### config.mk
export PLATFORM = asap7
export DESIGN_NAME = tlc_phase_ctrl
export DESIGN_NICKNAME = d
export VERILOG_FILES = /design/src/rtl/tlc_pkg.sv /design/src/rtl/tlc_rr_pick.sv /design/src/rtl/tlc_phase_ctrl.sv
export SDC_FILE = /design/constraint.sdc
export NUM_CORES = 1
export LEC_CHECK = 0
export BUFFER_PORTS_ARGS = -buffer_cell BUFx4_ASAP7_75t_R
export CORE_ASPECT_RATIO = 2
export CORE_MARGIN = 1
export CORE_UTILIZATION = 45
export CORNER = BC
export DETAILED_ROUTE_END_ITERATION = 7
export PLACE_DENSITY = 0.67
export SETUP_SLACK_MARGIN = 2.0
export SYNTH_ARGS = -nofsm -noshare
export SYNTH_HDL_FRONTEND = slang
export SYNTH_SLANG_ARGS = --single-unit
### constraint.sdc
# times in ps, capacitances in fF
create_clock -name CK -period 190 [get_ports CK]
set_input_delay 28.5 -clock CK [delete_from_list [all_inputs] [get_ports CK]]
set_output_delay 28.5 -clock CK [all_outputs]
set_load 5 [all_outputs]
### src/rtl/tlc_pkg.sv
// tlc_pkg
// Shared types and helpers for the traffic-light phase controller.
//   tlc_state_e : controller state encoding (codes are visible on the ST port)
//   ph_width()  : width of the phase index for a given phase count
//   params_ok() : legality check for the controller parameter set
package tlc_pkg;

    typedef enum logic [1:0] {
        ST_ARED   = 2'd0,
        ST_GREEN  = 2'd1,
        ST_YELLOW = 2'd2,
        ST_EMERG  = 2'd3
    } tlc_state_e;

    localparam int NPH_DEF = 4;
    localparam int PH_W_DEF = $clog2(NPH_DEF);

    function automatic int ph_width(input int nph);
        return (nph <= 2) ? 1 : $clog2(nph);
    endfunction

    // The cycle counter must hold every terminal value without wrapping.
    function automatic bit params_ok(input int nph, input int cw, input int gmin,
                                     input int gmax, input int yel, input int ard);
        longint cnt_range;
        cnt_range = longint'(1) << cw;
        return (nph >= 2) && (nph <= 16) && (cw >= 1) && (cw <= 31) &&
               (gmin >= 1) && (gmin <= gmax) && (longint'(gmax) <= cnt_range) &&
               (yel >= 1) && (longint'(yel) <= cnt_range) &&
               (ard >= 1) && (longint'(ard) <= cnt_range);
    endfunction

endpackage

### src/rtl/tlc_rr_pick.sv
// tlc_rr_pick
// Combinational round-robin phase picker. Scans phases ph+1 .. ph+NPH
// (mod NPH) and returns the first one with demand; the current phase is
// considered last so a lone requester can be re-served.
//   req   in  NPH  per-phase demand
//   ph    in  PW   current / last-served phase
//   pick  out PW   selected phase (ph when nothing is requested)
//   valid out 1    at least one request bit is set
module tlc_rr_pick
    import tlc_pkg::*;
#(
    parameter int NPH = 4,
    parameter int PW  = 2
) (
    input  logic [NPH-1:0] req,
    input  logic [PW-1:0]  ph,
    output logic [PW-1:0]  pick,
    output logic           valid
);

    logic [31:0] idx;

    // Walk from the farthest candidate down to the nearest so the nearest
    // requesting phase wins the final assignment.
    always_comb begin
        pick  = ph;
        valid = 1'b0;
        idx   = '0;
        for (int i = NPH; i >= 1; i--) begin
            idx = (32'(ph) + 32'(i)) % 32'(NPH);
            if (req[idx[PW-1:0]]) begin
                pick  = idx[PW-1:0];
                valid = 1'b1;
            end
        end
    end

endmodule

### src/rtl/tlc_phase_ctrl.sv
// tlc_phase_ctrl
// Multi-phase traffic-light phase controller: demand-driven round-robin
// green/yellow/all-red sequencing with minimum/maximum green, emergency
// preemption and synchronous clear. REQ and EMG are registered once before
// use, so an input change is seen on ST/lamps one edge after it is sampled.
//   CK  in  1          clock, rising edge
//   RN  in  1          asynchronous active-low reset
//   CLR in  1          synchronous clear (same result as reset)
//   REQ in  NPH        per-phase demand
//   EMG in  1          emergency preempt, level
//   GRN out NPH        green lamps, one-hot or zero
//   YLW out NPH        yellow lamps, one-hot or zero
//   PH  out PW         current / last-served phase
//   ST  out 2          state code
//   CNT out CW         cycles elapsed in current state
//
// state     | meaning
// ----------+-----------------------------------------------------------
// ST_ARED   | all-red clearance; rests here (CNT=ARD-1) with no demand
// ST_GREEN  | GRN[PH] lit; min green guaranteed, max green enforced
// ST_YELLOW | YLW[PH] lit for YEL cycles
// ST_EMERG  | emergency preempt, all lamps off until EMG drops
module tlc_phase_ctrl
    import tlc_pkg::*;
#(
    parameter int NPH  = 4,
    parameter int CW   = 6,
    parameter int GMIN = 8,
    parameter int GMAX = 32,
    parameter int YEL  = 3,
    parameter int ARD  = 2,
    localparam int PW  = ph_width(NPH)
) (
    input  logic           CK,
    input  logic           RN,
    input  logic           CLR,
    input  logic [NPH-1:0] REQ,
    input  logic           EMG,
    output logic [NPH-1:0] GRN,
    output logic [NPH-1:0] YLW,
    output logic [PW-1:0]  PH,
    output logic [1:0]     ST,
    output logic [CW-1:0]  CNT
);

    if (!params_ok(NPH, CW, GMIN, GMAX, YEL, ARD)) begin : g_param_err
        $error("tlc_phase_ctrl: illegal parameter set");
    end

    localparam logic [CW-1:0]  CNT_ARD  = CW'(ARD - 1);
    localparam logic [CW-1:0]  CNT_YEL  = CW'(YEL - 1);
    localparam logic [CW-1:0]  CNT_GMIN = CW'(GMIN - 1);
    localparam logic [CW-1:0]  CNT_GMAX = CW'(GMAX - 1);
    localparam logic [NPH-1:0] ONE_HOT0 = NPH'(1);

    tlc_state_e     st_q, st_d;
    logic [PW-1:0]  ph_q, ph_d;
    logic [CW-1:0]  cnt_q, cnt_d, cnt_inc;
    logic [NPH-1:0] grn_q, grn_d, ylw_q, ylw_d;
    logic [NPH-1:0] req_q;
    logic           emg_q;
    logic [NPH-1:0] other_req;
    logic [PW-1:0]  pick;
    logic           pick_vld;

    tlc_rr_pick #(
        .NPH (NPH),
        .PW  (PW)
    ) u_pick (
        .req   (req_q),
        .ph    (ph_q),
        .pick  (pick),
        .valid (pick_vld)
    );

    assign other_req = req_q & ~(ONE_HOT0 << ph_q);

    // Saturate so EMERG dwell cannot wrap the counter.
    assign cnt_inc = (cnt_q == CNT_GMAX) ? cnt_q : cnt_q + CW'(1);

    always_comb begin
        st_d  = st_q;
        ph_d  = ph_q;
        cnt_d = cnt_inc;
        unique case (st_q)
            ST_ARED: begin
                if (emg_q) begin
                    st_d  = ST_EMERG;
                    cnt_d = '0;
                end else if (cnt_q == CNT_ARD) begin
                    if (pick_vld) begin
                        st_d  = ST_GREEN;
                        ph_d  = pick;
                        cnt_d = '0;
                    end else begin
                        cnt_d = CNT_ARD;
                    end
                end
            end
            ST_GREEN: begin
                if (((emg_q || (|other_req)) && (cnt_q >= CNT_GMIN)) ||
                    (cnt_q == CNT_GMAX)) begin
                    st_d  = ST_YELLOW;
                    cnt_d = '0;
                end
            end
            ST_YELLOW: begin
                if (cnt_q == CNT_YEL) begin
                    st_d  = emg_q ? ST_EMERG : ST_ARED;
                    cnt_d = '0;
                end
            end
            ST_EMERG: begin
                if (!emg_q) begin
                    st_d  = ST_ARED;
                    cnt_d = '0;
                end
            end
            default: begin
                st_d  = ST_ARED;
                cnt_d = '0;
            end
        endcase
    end

    // Lamps are decoded from the next state so they leave the flops
    // aligned with ST and PH.
    always_comb begin
        grn_d = '0;
        ylw_d = '0;
        if (st_d == ST_GREEN)  grn_d = ONE_HOT0 << ph_d;
        if (st_d == ST_YELLOW) ylw_d = ONE_HOT0 << ph_d;
    end

    always_ff @(posedge CK or negedge RN) begin
        if (!RN) begin
            st_q  <= ST_ARED;
            ph_q  <= '0;
            cnt_q <= '0;
            grn_q <= '0;
            ylw_q <= '0;
            req_q <= '0;
            emg_q <= 1'b0;
        end else if (CLR) begin
            st_q  <= ST_ARED;
            ph_q  <= '0;
            cnt_q <= '0;
            grn_q <= '0;
            ylw_q <= '0;
            req_q <= '0;
            emg_q <= 1'b0;
        end else begin
            st_q  <= st_d;
            ph_q  <= ph_d;
            cnt_q <= cnt_d;
            grn_q <= grn_d;
            ylw_q <= ylw_d;
            req_q <= REQ;
            emg_q <= EMG;
        end
    end

    assign GRN = grn_q;
    assign YLW = ylw_q;
    assign PH  = ph_q;
    assign ST  = st_q;
    assign CNT = cnt_q;

endmodule

==> results by stage, run 1 <==
Logic synthesis:
- Counting flops and latches in the post-synthesis netlist gives 23.
- The number of standard cells after synthesis is between 100 and 150.
- The number of library cell types mapped by synthesis is 26.
- The sequential fraction of the synthesis area is 46.9%.
- In the synthesized netlist the async set-or-reset flop fraction comes to 100%.
- The per-instance average area after synthesis is roughly 0.14 sq um.
- The commonest cells after synthesis are INVx1_ASAP7_75t_R (25), DFFASRHQNx1_ASAP7_75t_R (23), AND2x2_ASAP7_75t_R (14), AND3x1_ASAP7_75t_R (14), AO21x1_ASAP7_75t_R (8).
- In the synthesized netlist the dominant register cell turns out to be DFFASRHQNx1_ASAP7_75t_R.
- The total standard cell area after synthesis is around 19 sq um.
- For this run, the number of Yosys warnings is 1.
- The dominant cell type by area after synthesis is DFFASRHQNx1_ASAP7_75t_R.
- The synthesized design devotes to its leading area cell type a little under half of total area.
- After synthesis, the cell types taking the most area are DFFASRHQNx1_ASAP7_75t_R (47%), AND2x2_ASAP7_75t_R (6.6%), AND3x1_ASAP7_75t_R (6.6%), INVx1_ASAP7_75t_R (5.9%), OA211x2_ASAP7_75t_R (4.4%).
- In the post-synthesis netlist, the cell with the most instances is INVx1_ASAP7_75t_R.

Global routing:
- The final global-route overflow total is 0.
- Entering global routing, the biggest net connects 24 pins.
- The via count of the first global-routing pass was approximately 1600.
- The overall fraction of global-route tracks in use is between 7 and 8%.
- The first global-routing pass estimated around 670 um of wire.

Layout:
- The number of antenna cells inserted is 0.
- The area growth from synthesis to layout is 49.0%.
- The footprint of the multi-input gates is 8.70 sq um.
- The total number of nets in the final design is 233.
- The register cell area after layout is roughly 8.7 sq um.
- Fill cells in the final layout number between 200 and 250.
- The proportion of layout cells with a drive suffix above 1 is between 40% and 50%.
- With fillers left out, the area of the finished cells amounts to 27.7 sq um.
- The share of the core filled with cells in the final layout is a little over two thirds.

Place:
- In this run the tool buffered the top-level ports with 25 buffer cells.
- The worst slack at placement is -14.8 ps.
- In this run the cell area measured after placement is around 27 sq um.
- The HPWL after detailed placement is about 340 um.
- The routability congestion estimate is between 0.5 and 0.6.

Pwr:
- In this run, flip-flops and latches consume around a quarter of the power.
- The power per unit of standard cell area is approximately 29000 nW/um^2.
- The clock network is responsible for 10.2% of the overall power.
- The internal power summed over all cells is around 0.00046 W.
- Combinational logic is responsible for around 66% of the overall power.
- The static leakage is approximately 16 nW.
- The fraction of power spent switching nets is a little over two fifths.
- The overall power consumption is 0.000793 W.
- The net switching power is ~0.00034 W.
- The maximum ir drop on the vdd rail is between 8 and 9 mV.

STA:
- The count of final hold-check violations is 0.
- The number of pins exceeding their max-slew limit in the final report is 0.
- The share of the cycle needed by the critical path after routing is 109%.
- The final worst clock skew is between 3 and 4 ps.
- At the pin with the least slew margin, the transition time is 49.3 ps.
- The achievable clock frequency is 4810 MHz.
- In this run the tightest slew margin relative to its limit is a little over four fifths.
- Setup repair after global routing could not meet its margin everywhere.
- The shortest period the worst path allows is between 200 and 250 ps.
- The accumulated negative setup slack is -168 ps.
- Setup violations remaining at the end of the flow were counted as 16.
- Setup slack on the critical path of the routed design comes to -18.0 ps.

Critical path:
- In this run the critical register-to-register path is launched from CNT[2]$_DFF_PN0_.
- The endpoint identified for the worst register-to-register timing path is YLW[1]$_DFF_PN0_.
- The sort of element at the start of the critical path is a flip-flop.
- The maximum fanout count along the critical path is 5.
- Setup slack on the worst reg-to-reg path comes out at -18 ps.
- STA classifies the critical path endpoint as a flip-flop.
- The number of cells on the worst reg-to-reg path is 6.
- The data required time at the worst endpoint is between 200 and 250 ps.
- The classification of the worst setup path is flip-flop to flip-flop.
- For the worst setup path, the data arrival time is between 200 and 250 ps.

Clock tree:
- The number of clock sinks is 23.
- The clock slew at the register clock pins of the worst setup and hold paths is 27 ps.
- Clock latency on the worst-skew pair, taken at its later pin, is between 30 and 40 ps.
- In this run the deepest clock path goes through 2 buffers.
- In this run the number of H-tree levels came out at 1.
- In this run the clock root is driven by a BUFx2_ASAP7_75t_R.
- The clock tree from TritonCTS is built.
- TritonCTS created 3 clock buffers.

Floorplan:
- The starting utilization of the core area is 46.6%.
- The number of core rows is 33.
- The overall die area is 72.6 sq um.
- The die is 6.54 um wide.
- In this run the vertical extent of the chip is between 10 and 15 um.
- The standard cell core area is approximately 40 sq um.
- The I/O pin total is 26.

Min path:
- The worst hold path passes through 2 cells.
- The endpoint of the worst hold-timing path is ST[0]$_DFF_PN0_.
- The type of the worst min-delay path is input pin to flip-flop.
- In this run the most critical hold path is launched from CLR.

Route:
- The count of vias placed by the detailed router is 1515.
- The sum of routed wire segments on M2 is about 110 um.
- Detailed routing placed a total of ~260 um of wire on M3.
- In the routed design, unresolved DRC markers number 0.
- Summed over all nets, wire length on M4 after detailed routing comes to approximately 30 um.
- The remaining antenna violation count after routing is 0.
- The first routing iteration left 31 violations.
- The detail-routed net length per standard cell is 1.42 um.
- The final layout contains routed wiring with a total length of around 410 um.
- The pre-antenna-repair detailed-routing pass consisted of 3 iterations.
- Dividing the detail-routed via count by the number of cells gives 5.22.

Status:
- The checks that failed: negative setup slack.
- The flow ran to the end, but the final reports show violations.

Flow run:
- The total of max-cap violations is 0.
==> power groups by stage <==
stage                     registers [W]  logic (W)  clock network [W]
after floorplan                0.000200   0.000316                  0
after global placement         0.000193   0.000499                  0
after detailed placement       0.000194   0.000502                  0
after CTS                      0.000188   0.000517          0.0000816
after global routing           0.000190   0.000541          0.0000866
final                          0.000188   0.000524          0.0000810
==> state kept, by name, indices dropped and copies added (netlist names) <==
| name | cells |
|---|---|
| CNT | 6 |
| GRN | 4 |
| PH | 2 |
| ST | 2 |
| YLW | 4 |
| emg_q | 1 |
| req_q | 4 |
==> how the worst max path moves through the flow <==
stage / from / endpoint / cells after the start
2_1_floorplan: CNT[4]$_DFF_PN0_ / YLW[1]$_DFF_PN0_ / 6
3_3_place_gp: CNT[3]$_DFF_PN0_ / YLW[3]$_DFF_PN0_ / 6
3_5_place_dp: CNT[3]$_DFF_PN0_ / YLW[1]$_DFF_PN0_ / 6
4_1_cts: CNT[2]$_DFF_PN0_ / YLW[1]$_DFF_PN0_ / 6
5_1_grt: CNT[0]$_DFF_PN0_ / YLW[3]$_DFF_PN0_ / 6
6_report: CNT[2]$_DFF_PN0_ / YLW[1]$_DFF_PN0_ / 6
==> stage by stage <==
step / hold WS (ps) / instances
floorplan: 11.6 / 158
global placement: 37.5 / 277
detailed placement: 37.3 / 277
CTS: 3.60 / 286
global route: 2.58 / 290
finish: 4.06 / 290
==> cell families after synthesis <==
family,after synthesis,synth area share (%)
and+or+nand+nor,53,26.4
DFF,23,46.9
xor gates and xnor gates,2,1.73
other,1,0.235
buffers and inverters,27,6.67
AOI/OAI and AO/OA,30,18.0
==> what timing repair did <==
item | in CTS | in global routing
pin swaps | 11 | 5
resized for setup | 2 | 1
setup buffers | 5 | 4
hold buffers | 1 | 0
hold endpoints to repair | 23 | 0
cloned | 0 | 0
setup endpoints to repair | 16 | 17
==> worst max-delay path, cell delays in order (launching register included) <==
cell                     delay [ps]
DFFASRHQNx1_ASAP7_75t_R          51
AND4x1_ASAP7_75t_R               29
NAND3x1_ASAP7_75t_R              12
OR3x1_ASAP7_75t_R                24
OR4x1_ASAP7_75t_R                29
XNOR2x2_ASAP7_75t_R              27
AND4x2_ASAP7_75t_R               26
==> per-layer routing <==
metal  vias to the layer above  GRT usage [%]  share of wire (%)
M1                         616              -                  -
M5                           0           2.57                3.4
M2                         828           10.0                 25
M4                          16           2.47                7.3
M7                           -              0                  0
M3                          55           19.1                 63
M6                           0              0                  0
==> layout make-up <==
type                    instances  share of cell area, %
tie cells                      23                   3.63
multi-input cells              85                   31.4
flip-flops and latches         23                   31.5
well taps                      66                   6.95
inverters                      26                   4.32
clock buffers                   4                   1.05
repair buffers                 63                   21.2
==> cells in the final DEF, fill, tap and decap left out, types with 3 or more instances in the layout <==
master / count
OAI21x1_ASAP7_75t_R: 3
BUFx3_ASAP7_75t_R: 37
BUFx4_ASAP7_75t_R: 25
OA211x2_ASAP7_75t_R: 7
AND2x2_ASAP7_75t_R: 13
DFFASRHQNx1_ASAP7_75t_R: 23
AND3x1_ASAP7_75t_R: 14
OR3x1_ASAP7_75t_R: 6
INVx2_ASAP7_75t_R: 4
OA21x2_ASAP7_75t_R: 5
NOR2x1_ASAP7_75t_R: 5
AO21x1_ASAP7_75t_R: 8
AND4x2_ASAP7_75t_R: 4
TIEHIx1_ASAP7_75t_R: 23
BUFx2_ASAP7_75t_R: 5
INVx1_ASAP7_75t_R: 22
Note: power is estimated with default switching activity, not from simulation.
==> inputs of run 2 (changes only) <==
Settings changed: CTS_BUF_LIST from default to BUFx4_ASAP7_75t_R BUFx8_ASAP7_75t_R BUFx16f_ASAP7_75t_R.
==> run 2 against run 1 <==
Compared with the run above:
- the flow still finishes with violations (negative setup slack)
- sequential power is essentially flat
- non-clock buffer count grew 1
- critical path type unchanged
- routed wire length grew 0.48%
- global-route usage shrank 0.10 points
- power grew 3.2%
- largest power group unchanged
- sequential share of layout area shrank 0.36 points
- highest routed layer unchanged
- die area is the same
- setup slack gained 0.45 ps
==> results by stage, run 2 (synthesis gave the netlist of run 1 again) <==
Status:
- The run finished, with violations left.
- The final reports fail on negative setup slack.

Route:
- The sum of routed wire segments on M2 is 108 um.
- The first routing iteration left 16 violations.
- The total wirelength of the detailed-routed design is slightly above 400 um.
- For this run, the detailed router's first-pass iteration total came to 2.
- In the routed layout, each cell is associated on average with a via count of 5.27.
- The remaining antenna violation count after routing is 0.
- The count of vias placed by the detailed router is ~1500.
- The DRC violation count after routing is 0.
- The sum of M4 wire segment lengths after detailed routing is approximately 33 um.
- Wire segments on M3 add up to roughly 260 um in the final route.
- The detail-routed net length per standard cell is roughly 1.4 um.
- Routed signal wires occupy layers up through M5.

Critical path:
- The number of buffers and inverters on the critical path is 0.
- The signal on the critical path passes through OR4x1 > OR3x1 > AND4x1 > AO21x2 > OAI21x1 > AND4x2.
- Along the worst path, the maximum fanout reaches 5.
- The endpoint identified for the worst register-to-register timing path is YLW[0]$_DFF_PN0_.
- The internal reg-to-reg setup slack is -18 ps.
- At the worst endpoint, the arrival time is 235 ps.
- The sort of element at the start of the critical path is a flip-flop.
- The critical path's slowest cell is DFFASRHQNx1_ASAP7_75t_R.
- The termination of the worst setup path is YLW[0]$_DFF_PN0_.
- The start point of the critical path is CNT[0]$_DFF_PN0_.
- The depth of the worst register-to-register path is 6.
- The classification of the worst setup path is flip-flop to flip-flop.
- The cell family with the largest share of critical-path delay is simple AND/OR/NAND/NOR gates.
- The worst setup path is captured at a flip-flop.
- The startpoint identified for the worst register-to-register timing path is CNT[0]$_DFF_PN0_.
- The data required time at the worst endpoint is 218 ps.
- The cell depth of the worst setup path is 6.
- The worst stage delay on the critical path is 53 ps.

Floorplan:
- The standard cell core area is about 40 sq um.
- The overall die area is 72.6 sq um.
- The horizontal die dimension is between 6 and 7 um.
- The number of core rows is 33.
- In this run the vertical extent of the chip is ~11 um.
- The I/O pin total is 26.
- The starting utilization of the core area is between 40% and 50%.

Clock tree:
- The master cell of the clock root buffer is BUFx4_ASAP7_75t_R.
- The number of clock sinks is 23.
- The number of levels in the clock H-tree is 1.
- Clock-pin slew was measured on the worst setup and hold paths at approximately 18 ps.
- In this run, CTS created clock tree buffers numbering 3.
- The later pin in the worst-skew pair is clocked with a latency of 39 ps.
- The longest clock path from root to sink contains 2 buffers.
- TritonCTS built the clock tree.

Pwr:
- In this run the static leakage power is between 15 and 20 nW.
- The part of the total power dissipated in sequential elements is a little under a quarter.
- In this run the power spent charging and discharging nets is 0.000336 W.
- The maximum ir drop on the vdd rail is around 8 mV.
- The fraction of power spent switching nets is between 40% and 50%.
- In this run the power density over the cells is 29200 nW/um^2.
- Per report_power, the combinational group accounts for between 60% and 70% of the total.
- The internal power summed over all cells is around 0.00048 W.
- The design draws around 0.0008 W.
- The share of total power in the clock network is 12.6%.

Layout:
- The library cell used most frequently in the layout, excluding fill and tap cells, is BUFx3_ASAP7_75t_R.
- After the last flow step, the layout net total stands at between 200 and 250.
- Relative to the synthesized area, the layout overhead comes to 50.7%.
- The proportion of layout cells with a drive suffix above 1 is 48.4%.
- The register with the most flip-flops in the layout has 6 of them.
- The library cells used most frequently in the layout, excluding fill and tap cells, are BUFx3_ASAP7_75t_R (38), BUFx4_ASAP7_75t_R (29), DFFASRHQNx1_ASAP7_75t_R (23), TIEHIx1_ASAP7_75t_R (23), INVx1_ASAP7_75t_R (22).
- Measured on the finished design, the core utilization comes to a little over two thirds.
- 0 antenna diodes ended up in the layout.

STA:
- The routed design could run at a clock period as short as roughly 210 ps.
- For the pin with the worst max-slew slack, the measured transition is 49.6 ps.
- The worst-case setup margin in the final layout is -17.5 ps.
- The count of final hold-check violations is 0.
- The number of pins exceeding their max-slew limit in the final report is 0.
- Setup repair after global routing could not meet its margin everywhere.
- Derived from the worst setup path, the maximum achievable clock frequency is a little under 5000 MHz.
- The headroom to the max-slew limit is a little over four fifths.
- The number of setup violations in the final report is 16.
- Of the available clock period, the critical path in the final layout requires 109%.
- On the final layout, the worst clock skew is about 1.9 ps.

Min path:
- The type of the worst min-delay path is input pin to flip-flop.
- The launch point of the worst hold path is CLR.

Global routing:
- The via count of the first global-routing pass is ~1600.
- Global routing used 7.16% of the available tracks.
- Entering global routing, the biggest net connects 24 pins.
- The final global-route overflow total is 0.
- The first global-routing pass estimated 660 um of wire.

Place:
- After legalization and detailed placement, the total HPWL measured ~340 um.
- At the end of routability-driven placement, the weighted congestion stood at about 0.54.
- Buffers placed on the I/O ports in this run total 25.

Flow run:
- The total of max-cap violations is 0.
==> run 2: worst reg2reg max path, stage by stage (launching register included) <==
cell and delay (ps):
DFFASRHQNx1_ASAP7_75t_R 53, OR4x1_ASAP7_75t_R 33, OR3x1_ASAP7_75t_R 26, AND4x1_ASAP7_75t_R 17
AO21x2_ASAP7_75t_R 21, OAI21x1_ASAP7_75t_R 18, AND4x2_ASAP7_75t_R 29
==> run 2: what timing repair did <==
action | CTS | global route
hold buffers | 1 | 0
gates resized for setup | 1 | 2
pin swaps | 10 | 5
hold endpoints to repair | 23 | 0
endpoints found under the setup margin | 16 | 17
setup buffers | 5 | 5
==> run 2: final cells by class <==
cell class                      instances  area (sq um)
Sequential cell                        23          8.72
Timing Repair Buffer                   64          5.95
Tap cell                               66          1.92
Inverter                               26          1.20
Clock buffer                            4         0.408
Tie cell                               23          1.01
Fill cell                             232          11.9
Multi-Input combinational cell         85          8.82
==> run 2: how the worst min path moves through the flow <==
stage,slack [ps],cells past startpoint,to
2_1_floorplan,12,0,CNT[0]$_DFF_PN0_
3_3_place_gp,37,1,PH[1]$_DFF_PN0_
3_5_place_dp,37,1,PH[1]$_DFF_PN0_
4_1_cts,1,2,ST[0]$_DFF_PN0_
5_1_grt,0.6,2,ST[0]$_DFF_PN0_
6_report,1,2,ST[0]$_DFF_PN0_
==> run 2: per-stage QoR <==
stage | setup slack (ps) | area (sq um) | hold slack (ps) | TNS [ps] | cells
2_1_floorplan | -28.8 | 19.6 | 11.6 | -262 | 158
3_3_place_gp | -12.5 | 26.5 | 37.5 | -93.0 | 277
3_5_place_dp | -14.8 | 26.5 | 37.3 | -125 | 277
4_1_cts | -16.0 | 27.5 | 1.21 | -134 | 287
5_1_grt | -20.1 | 28.0 | 0.564 | -200 | 291
6_report | -17.5 | 28.0 | 1.28 | -162 | 291
==> run 2: power by group through the flow <==
stage	Combinational [W]	Sequential (W)	Clock, W
after floorplan	0.000316	0.000200	0
after global placement	0.000499	0.000193	0
after detailed placement	0.000502	0.000194	0
after CTS	0.000516	0.000189	0.000104
after global routing	0.000544	0.000190	0.000109
final	0.000527	0.000188	0.000103
==> run 2: routing by layer <==
metal / up-vias / GRT usage [%]
M1: 618 / -
M2: 836 / 10.1
M3: 68 / 19.1
M4: 12 / 2.41
M5: 0 / 1.94
M6: 0 / 0
M7: - / 0
==> inputs of run 3 (changes only) <==
Settings changed: SYNTH_HIERARCHICAL from default to 1, SYNTH_MINIMUM_KEEP_SIZE from default to 0.
==> run 3 against run 2 <==
Compared with the run above:
- the run still ends with negative setup slack unresolved
- count of clock-buffer cells in the layout down 1
- clock skew up 0.74 ps
- fmax down 0.18%
- sequential power down 6%
- largest power group unchanged
- critical path type unchanged
==> results by stage, run 3 <==
Critical path:
- The worst stage delay on the critical path is around 48 ps.
- The worst setup path is launched from a flip-flop.
- The count of buffer and inverter cells on the critical path is 1.
- The data required time at the worst endpoint is approximately 220 ps.
- Counting buffers and inverters, the worst setup path is 7 cells deep.
- The most frequent cell on the critical path is AND4x2_ASAP7_75t_R.
- The maximum fanout count along the critical path is 5.
- The critical path starts at req_q[2]$_DFF_PN0_.
- Counting cells, the worst reg-to-reg path comes to 7.
- Following the worst setup path forward leads to its endpoint at YLW[2]$_DFF_PN0_.
- The capture instance of the worst register-to-register path is YLW[2]$_DFF_PN0_.
- The critical path's slowest cell is DFFASRHQNx1_ASAP7_75t_R.
- The signal on the critical path passes through INVx1 > OR4x1 > AND4x1 > AND4x2 > OR2x2 > AND3x4 > AND4x2.
- The cell family with the largest share of critical-path delay is simple AND/OR/NAND/NOR gates.
- The arrival time reported for the critical path endpoint is 235 ps.
- STA classifies the critical path endpoint as a flip-flop.
- The critical path is of the flip-flop to flip-flop type.
- In this run the critical register-to-register path is launched from req_q[2]$_DFF_PN0_.
- The setup check on the worst reg-to-reg path leaves a slack of -18 ps.

STA:
- The accumulated negative setup slack is -128 ps.
- For this run, the top clock speed supported by timing is just under 5000 MHz.
- The final critical path takes up 109% of the cycle.
- The worst pin sits at a relative slew slack of 86.1%.
- The final worst clock skew is 2.61 ps.
- Hold is met by roughly 3.8 ps.
- The number of setup violations in the final report is 9.
- For the finished layout, the period the worst path requires is ~210 ps.
- Setup repair after global routing could not meet its margin everywhere.
- For the pin with the worst max-slew slack, the measured transition is 44.4 ps.
- The number of pins exceeding their max-slew limit in the final report came to 0.
- Setup slack on the critical path of the routed design comes to -17.9 ps.
- The count of final hold-check violations is 0.

Logic synthesis:
- After synthesis, the cell types taking the most area are DFFASRHQNx1_ASAP7_75t_R (43%), AND2x2_ASAP7_75t_R (6.0%), INVx1_ASAP7_75t_R (6.0%), AOI21x1_ASAP7_75t_R (4.6%), AND4x1_ASAP7_75t_R (4.0%).
- Synthesis instantiated 28 different standard cells from the library.
- The largest total area in the synthesized netlist belongs to DFFASRHQNx1_ASAP7_75t_R.
- The total of warnings raised by yosys is 33.
- The predominant post-synthesis flop cell is DFFASRHQNx1_ASAP7_75t_R.
- The most common cell in the synthesized netlist is INVx1_ASAP7_75t_R.
- The number of standard cells after synthesis is 150.
- After synthesis, the mean cell area works out to approximately 0.14 sq um.
- Summing the sequential cell areas from Yosys gives 43.1% of the chip area.
- For this run, asynchronously set or reset flops after synthesis account for between 90% and 100%.
- The top cell type by area accounts for 43.1% of the synthesized area.
- The synthesized design contains 23 register bits.
- Ranked by instance count, the synthesized netlist is headed by INVx1_ASAP7_75t_R (28), DFFASRHQNx1_ASAP7_75t_R (23), AND2x2_ASAP7_75t_R (14).
- The cell area that synthesis handed to floorplanning was approximately 20 sq um.

Route:
- The remaining antenna violation count after routing is 0.
- For this run, design rule violations remaining after detail routing come to 0.
- The iteration-0 DRC count of the detailed router is 35.
- The count of vias placed by the detailed router is around 1700.
- Summed over all layers, the routed wires come to about 480 um.
- The first detailed-routing pass took 4 iterations.
- Dividing the detail-routed via count by the number of cells gives around 5.6.
- The detail-routed net length per standard cell is 1.58 um.

Pwr:
- IR analysis of the VDD net gives a maximum drop of around 8.3 mV.
- For this design the ratio of total power to cell area is about 28000 nW/um^2.
- The static leakage is roughly 17 nW.

Place:
- Once detailed placement completed, the half-perimeter wirelength came to 398 um.
- The routability congestion estimate is roughly 0.55.
- In this run, placement finished with an instance count of around 290.
- The count of buffers added on input and output ports is 25.
- Timing analysis after detailed placement gives a worst setup slack of -21.1 ps.

Floorplan:
- The standard cell core area is about 43 sq um.
- In this run the count of I/O pins placed on the die edge is 26.
- The starting utilization of the core area is 47.0%.
- After floorplanning, the core was divided into 34 placement rows.
- The horizontal die dimension is approximately 6.7 um.
- The floorplan step defined a die boundary enclosing roughly 77 sq um.
- From bottom edge to top edge, the die measures between 10 and 15 um.

Status:
- The run finished, with violations left.
- The checks that failed: negative setup slack.

Layout:
- The post-route netlist has between 40% and 50% of its cells at a drive strength greater than 1.
- The area growth from synthesis to layout is 44.7%.
- The number of antenna cells inserted is 0.
- The number of flip-flops in the largest register is 6.
- The library cells used most frequently in the layout, excluding fill and tap cells, are BUFx3_ASAP7_75t_R (34), BUFx4_ASAP7_75t_R (28), INVx1_ASAP7_75t_R (24).
- The count of placed standard cells in the final layout, fillers left out is a little over 300.
- At the end of the flow, the number of nets in the layout was approximately 240.
- The commonest non-fill, non-tap cell in the layout is BUFx3_ASAP7_75t_R.

Clock tree:
- The number of levels in the clock H-tree is 1.
- Counting the buffers created by CTS gives 3.
- No sink is reached through more buffers than the 2 on the longest clock path.
- The clock slew at the register clock pins of the worst setup and hold paths is between 15 and 20 ps.
- TritonCTS built the clock tree.
- The cell sitting at the root of the clock tree is a BUFx4_ASAP7_75t_R.
- Clock tree synthesis found a total of 23 sinks.
- The clock latency at the later pin of the worst-skew pair is between 40 and 50 ps.

Global routing:
- The maximum number of pins on one net before global-route repair is 24.
- The wire length of the first global-routing pass is 768 um.
- The via count of the first global-routing pass came to 1764.
- The overall fraction of global-route tracks in use is 8.06%.
- The final global-route overflow total is 0.

Min path:
- The tightest min-delay check is of the input pin to flip-flop type.

Flow run:
- The tool flagged a number of max-cap violations equal to 0.
[run 3: changes by cell type in the layout (fill, tap and decap cells not counted), sizes merged, moves of 5 or more]
cell	before	now
AND3	14	5
AND4	6	13
AOI21	2	8
INV	26	32
NAND2	2	7
[run 3: metal layers]
metal	vias up	global-route usage, %	wire (um)
M1	656	-	-
M2	941	11.2	122
M3	79	21.4	314
M4	17	2.10	25
M5	0	2.72	15
M6	0	0	0
M7	-	0	0
[run 3: cells by family after synthesis]
| kind of cell | share of synthesized area, % |
|---|---|
| and+or+nand+nor | 24.8 |
| AOI/OAI and AO/OA | 22.5 |
| buffers and inverters | 9.43 |
| DFF | 43.1 |
| other | 0.216 |
[run 3: timing repair]
action | CTS | global route
hold endpoints to repair | 25 | 0
hold buffers | 2 | 0
pin swaps | 8 | 4
endpoints found under the setup margin | 14 | 15
gates resized for setup | 3 | 2
cloned | 0 | 0
setup buffers | 4 | 1
[run 3: worst min path at each step]
stage | start | to | slack (ps) | cells after the start
2_1_floorplan | RN | CNT[0]$_DFF_PN0_ | 12 | 0
3_3_place_gp | RN | CNT[5]$_DFF_PN0_ | 37 | 1
3_5_place_dp | RN | CNT[5]$_DFF_PN0_ | 37 | 1
4_1_cts | REQ[2] | req_q[2]$_DFF_PN0_ | 4 | 2
5_1_grt | REQ[2] | req_q[2]$_DFF_PN0_ | 3 | 2
6_report | REQ[2] | req_q[2]$_DFF_PN0_ | 4 | 2
[run 3: area by class of cell]
| cell class | count | area (sq um) |
|---|---|---|
| fillers | 244 | 13.8 |
| multi-input cells | 91 | 9.96 |
| flip-flops and latches | 23 | 8.72 |
| repair buffers | 62 | 5.82 |
| well taps | 68 | 1.98 |
| inverters | 31 | 1.46 |
| tie cells | 23 | 1.01 |
| clock buffers | 3 | 0.306 |
| clock inverters | 1 | 0.0583 |
[run 3: power breakdown]
part	switching, W	total, W	internal, W
sequential	0.0000171	0.000176	0.000159
combinational	0.000290	0.000550	0.000260
clock	0.0000563	0.0000962	0.0000399
total	0.000363	0.000822	0.000458
[run 3: through the flow]
| stage | power, W | cell area (sq um) | utilization [%] |
|---|---|---|---|
| CTS | 0.000814 | 29.1 | 67.6 |
| floorplan | 0.000543 | 21.4 | - |
| finish | 0.000822 | 29.3 | 68.0 |
| detailed placement | 0.000701 | 28.2 | 65.3 |
| global route | 0.000848 | 29.3 | 68.0 |
| global placement | 0.000692 | 28.2 | 65.3 |
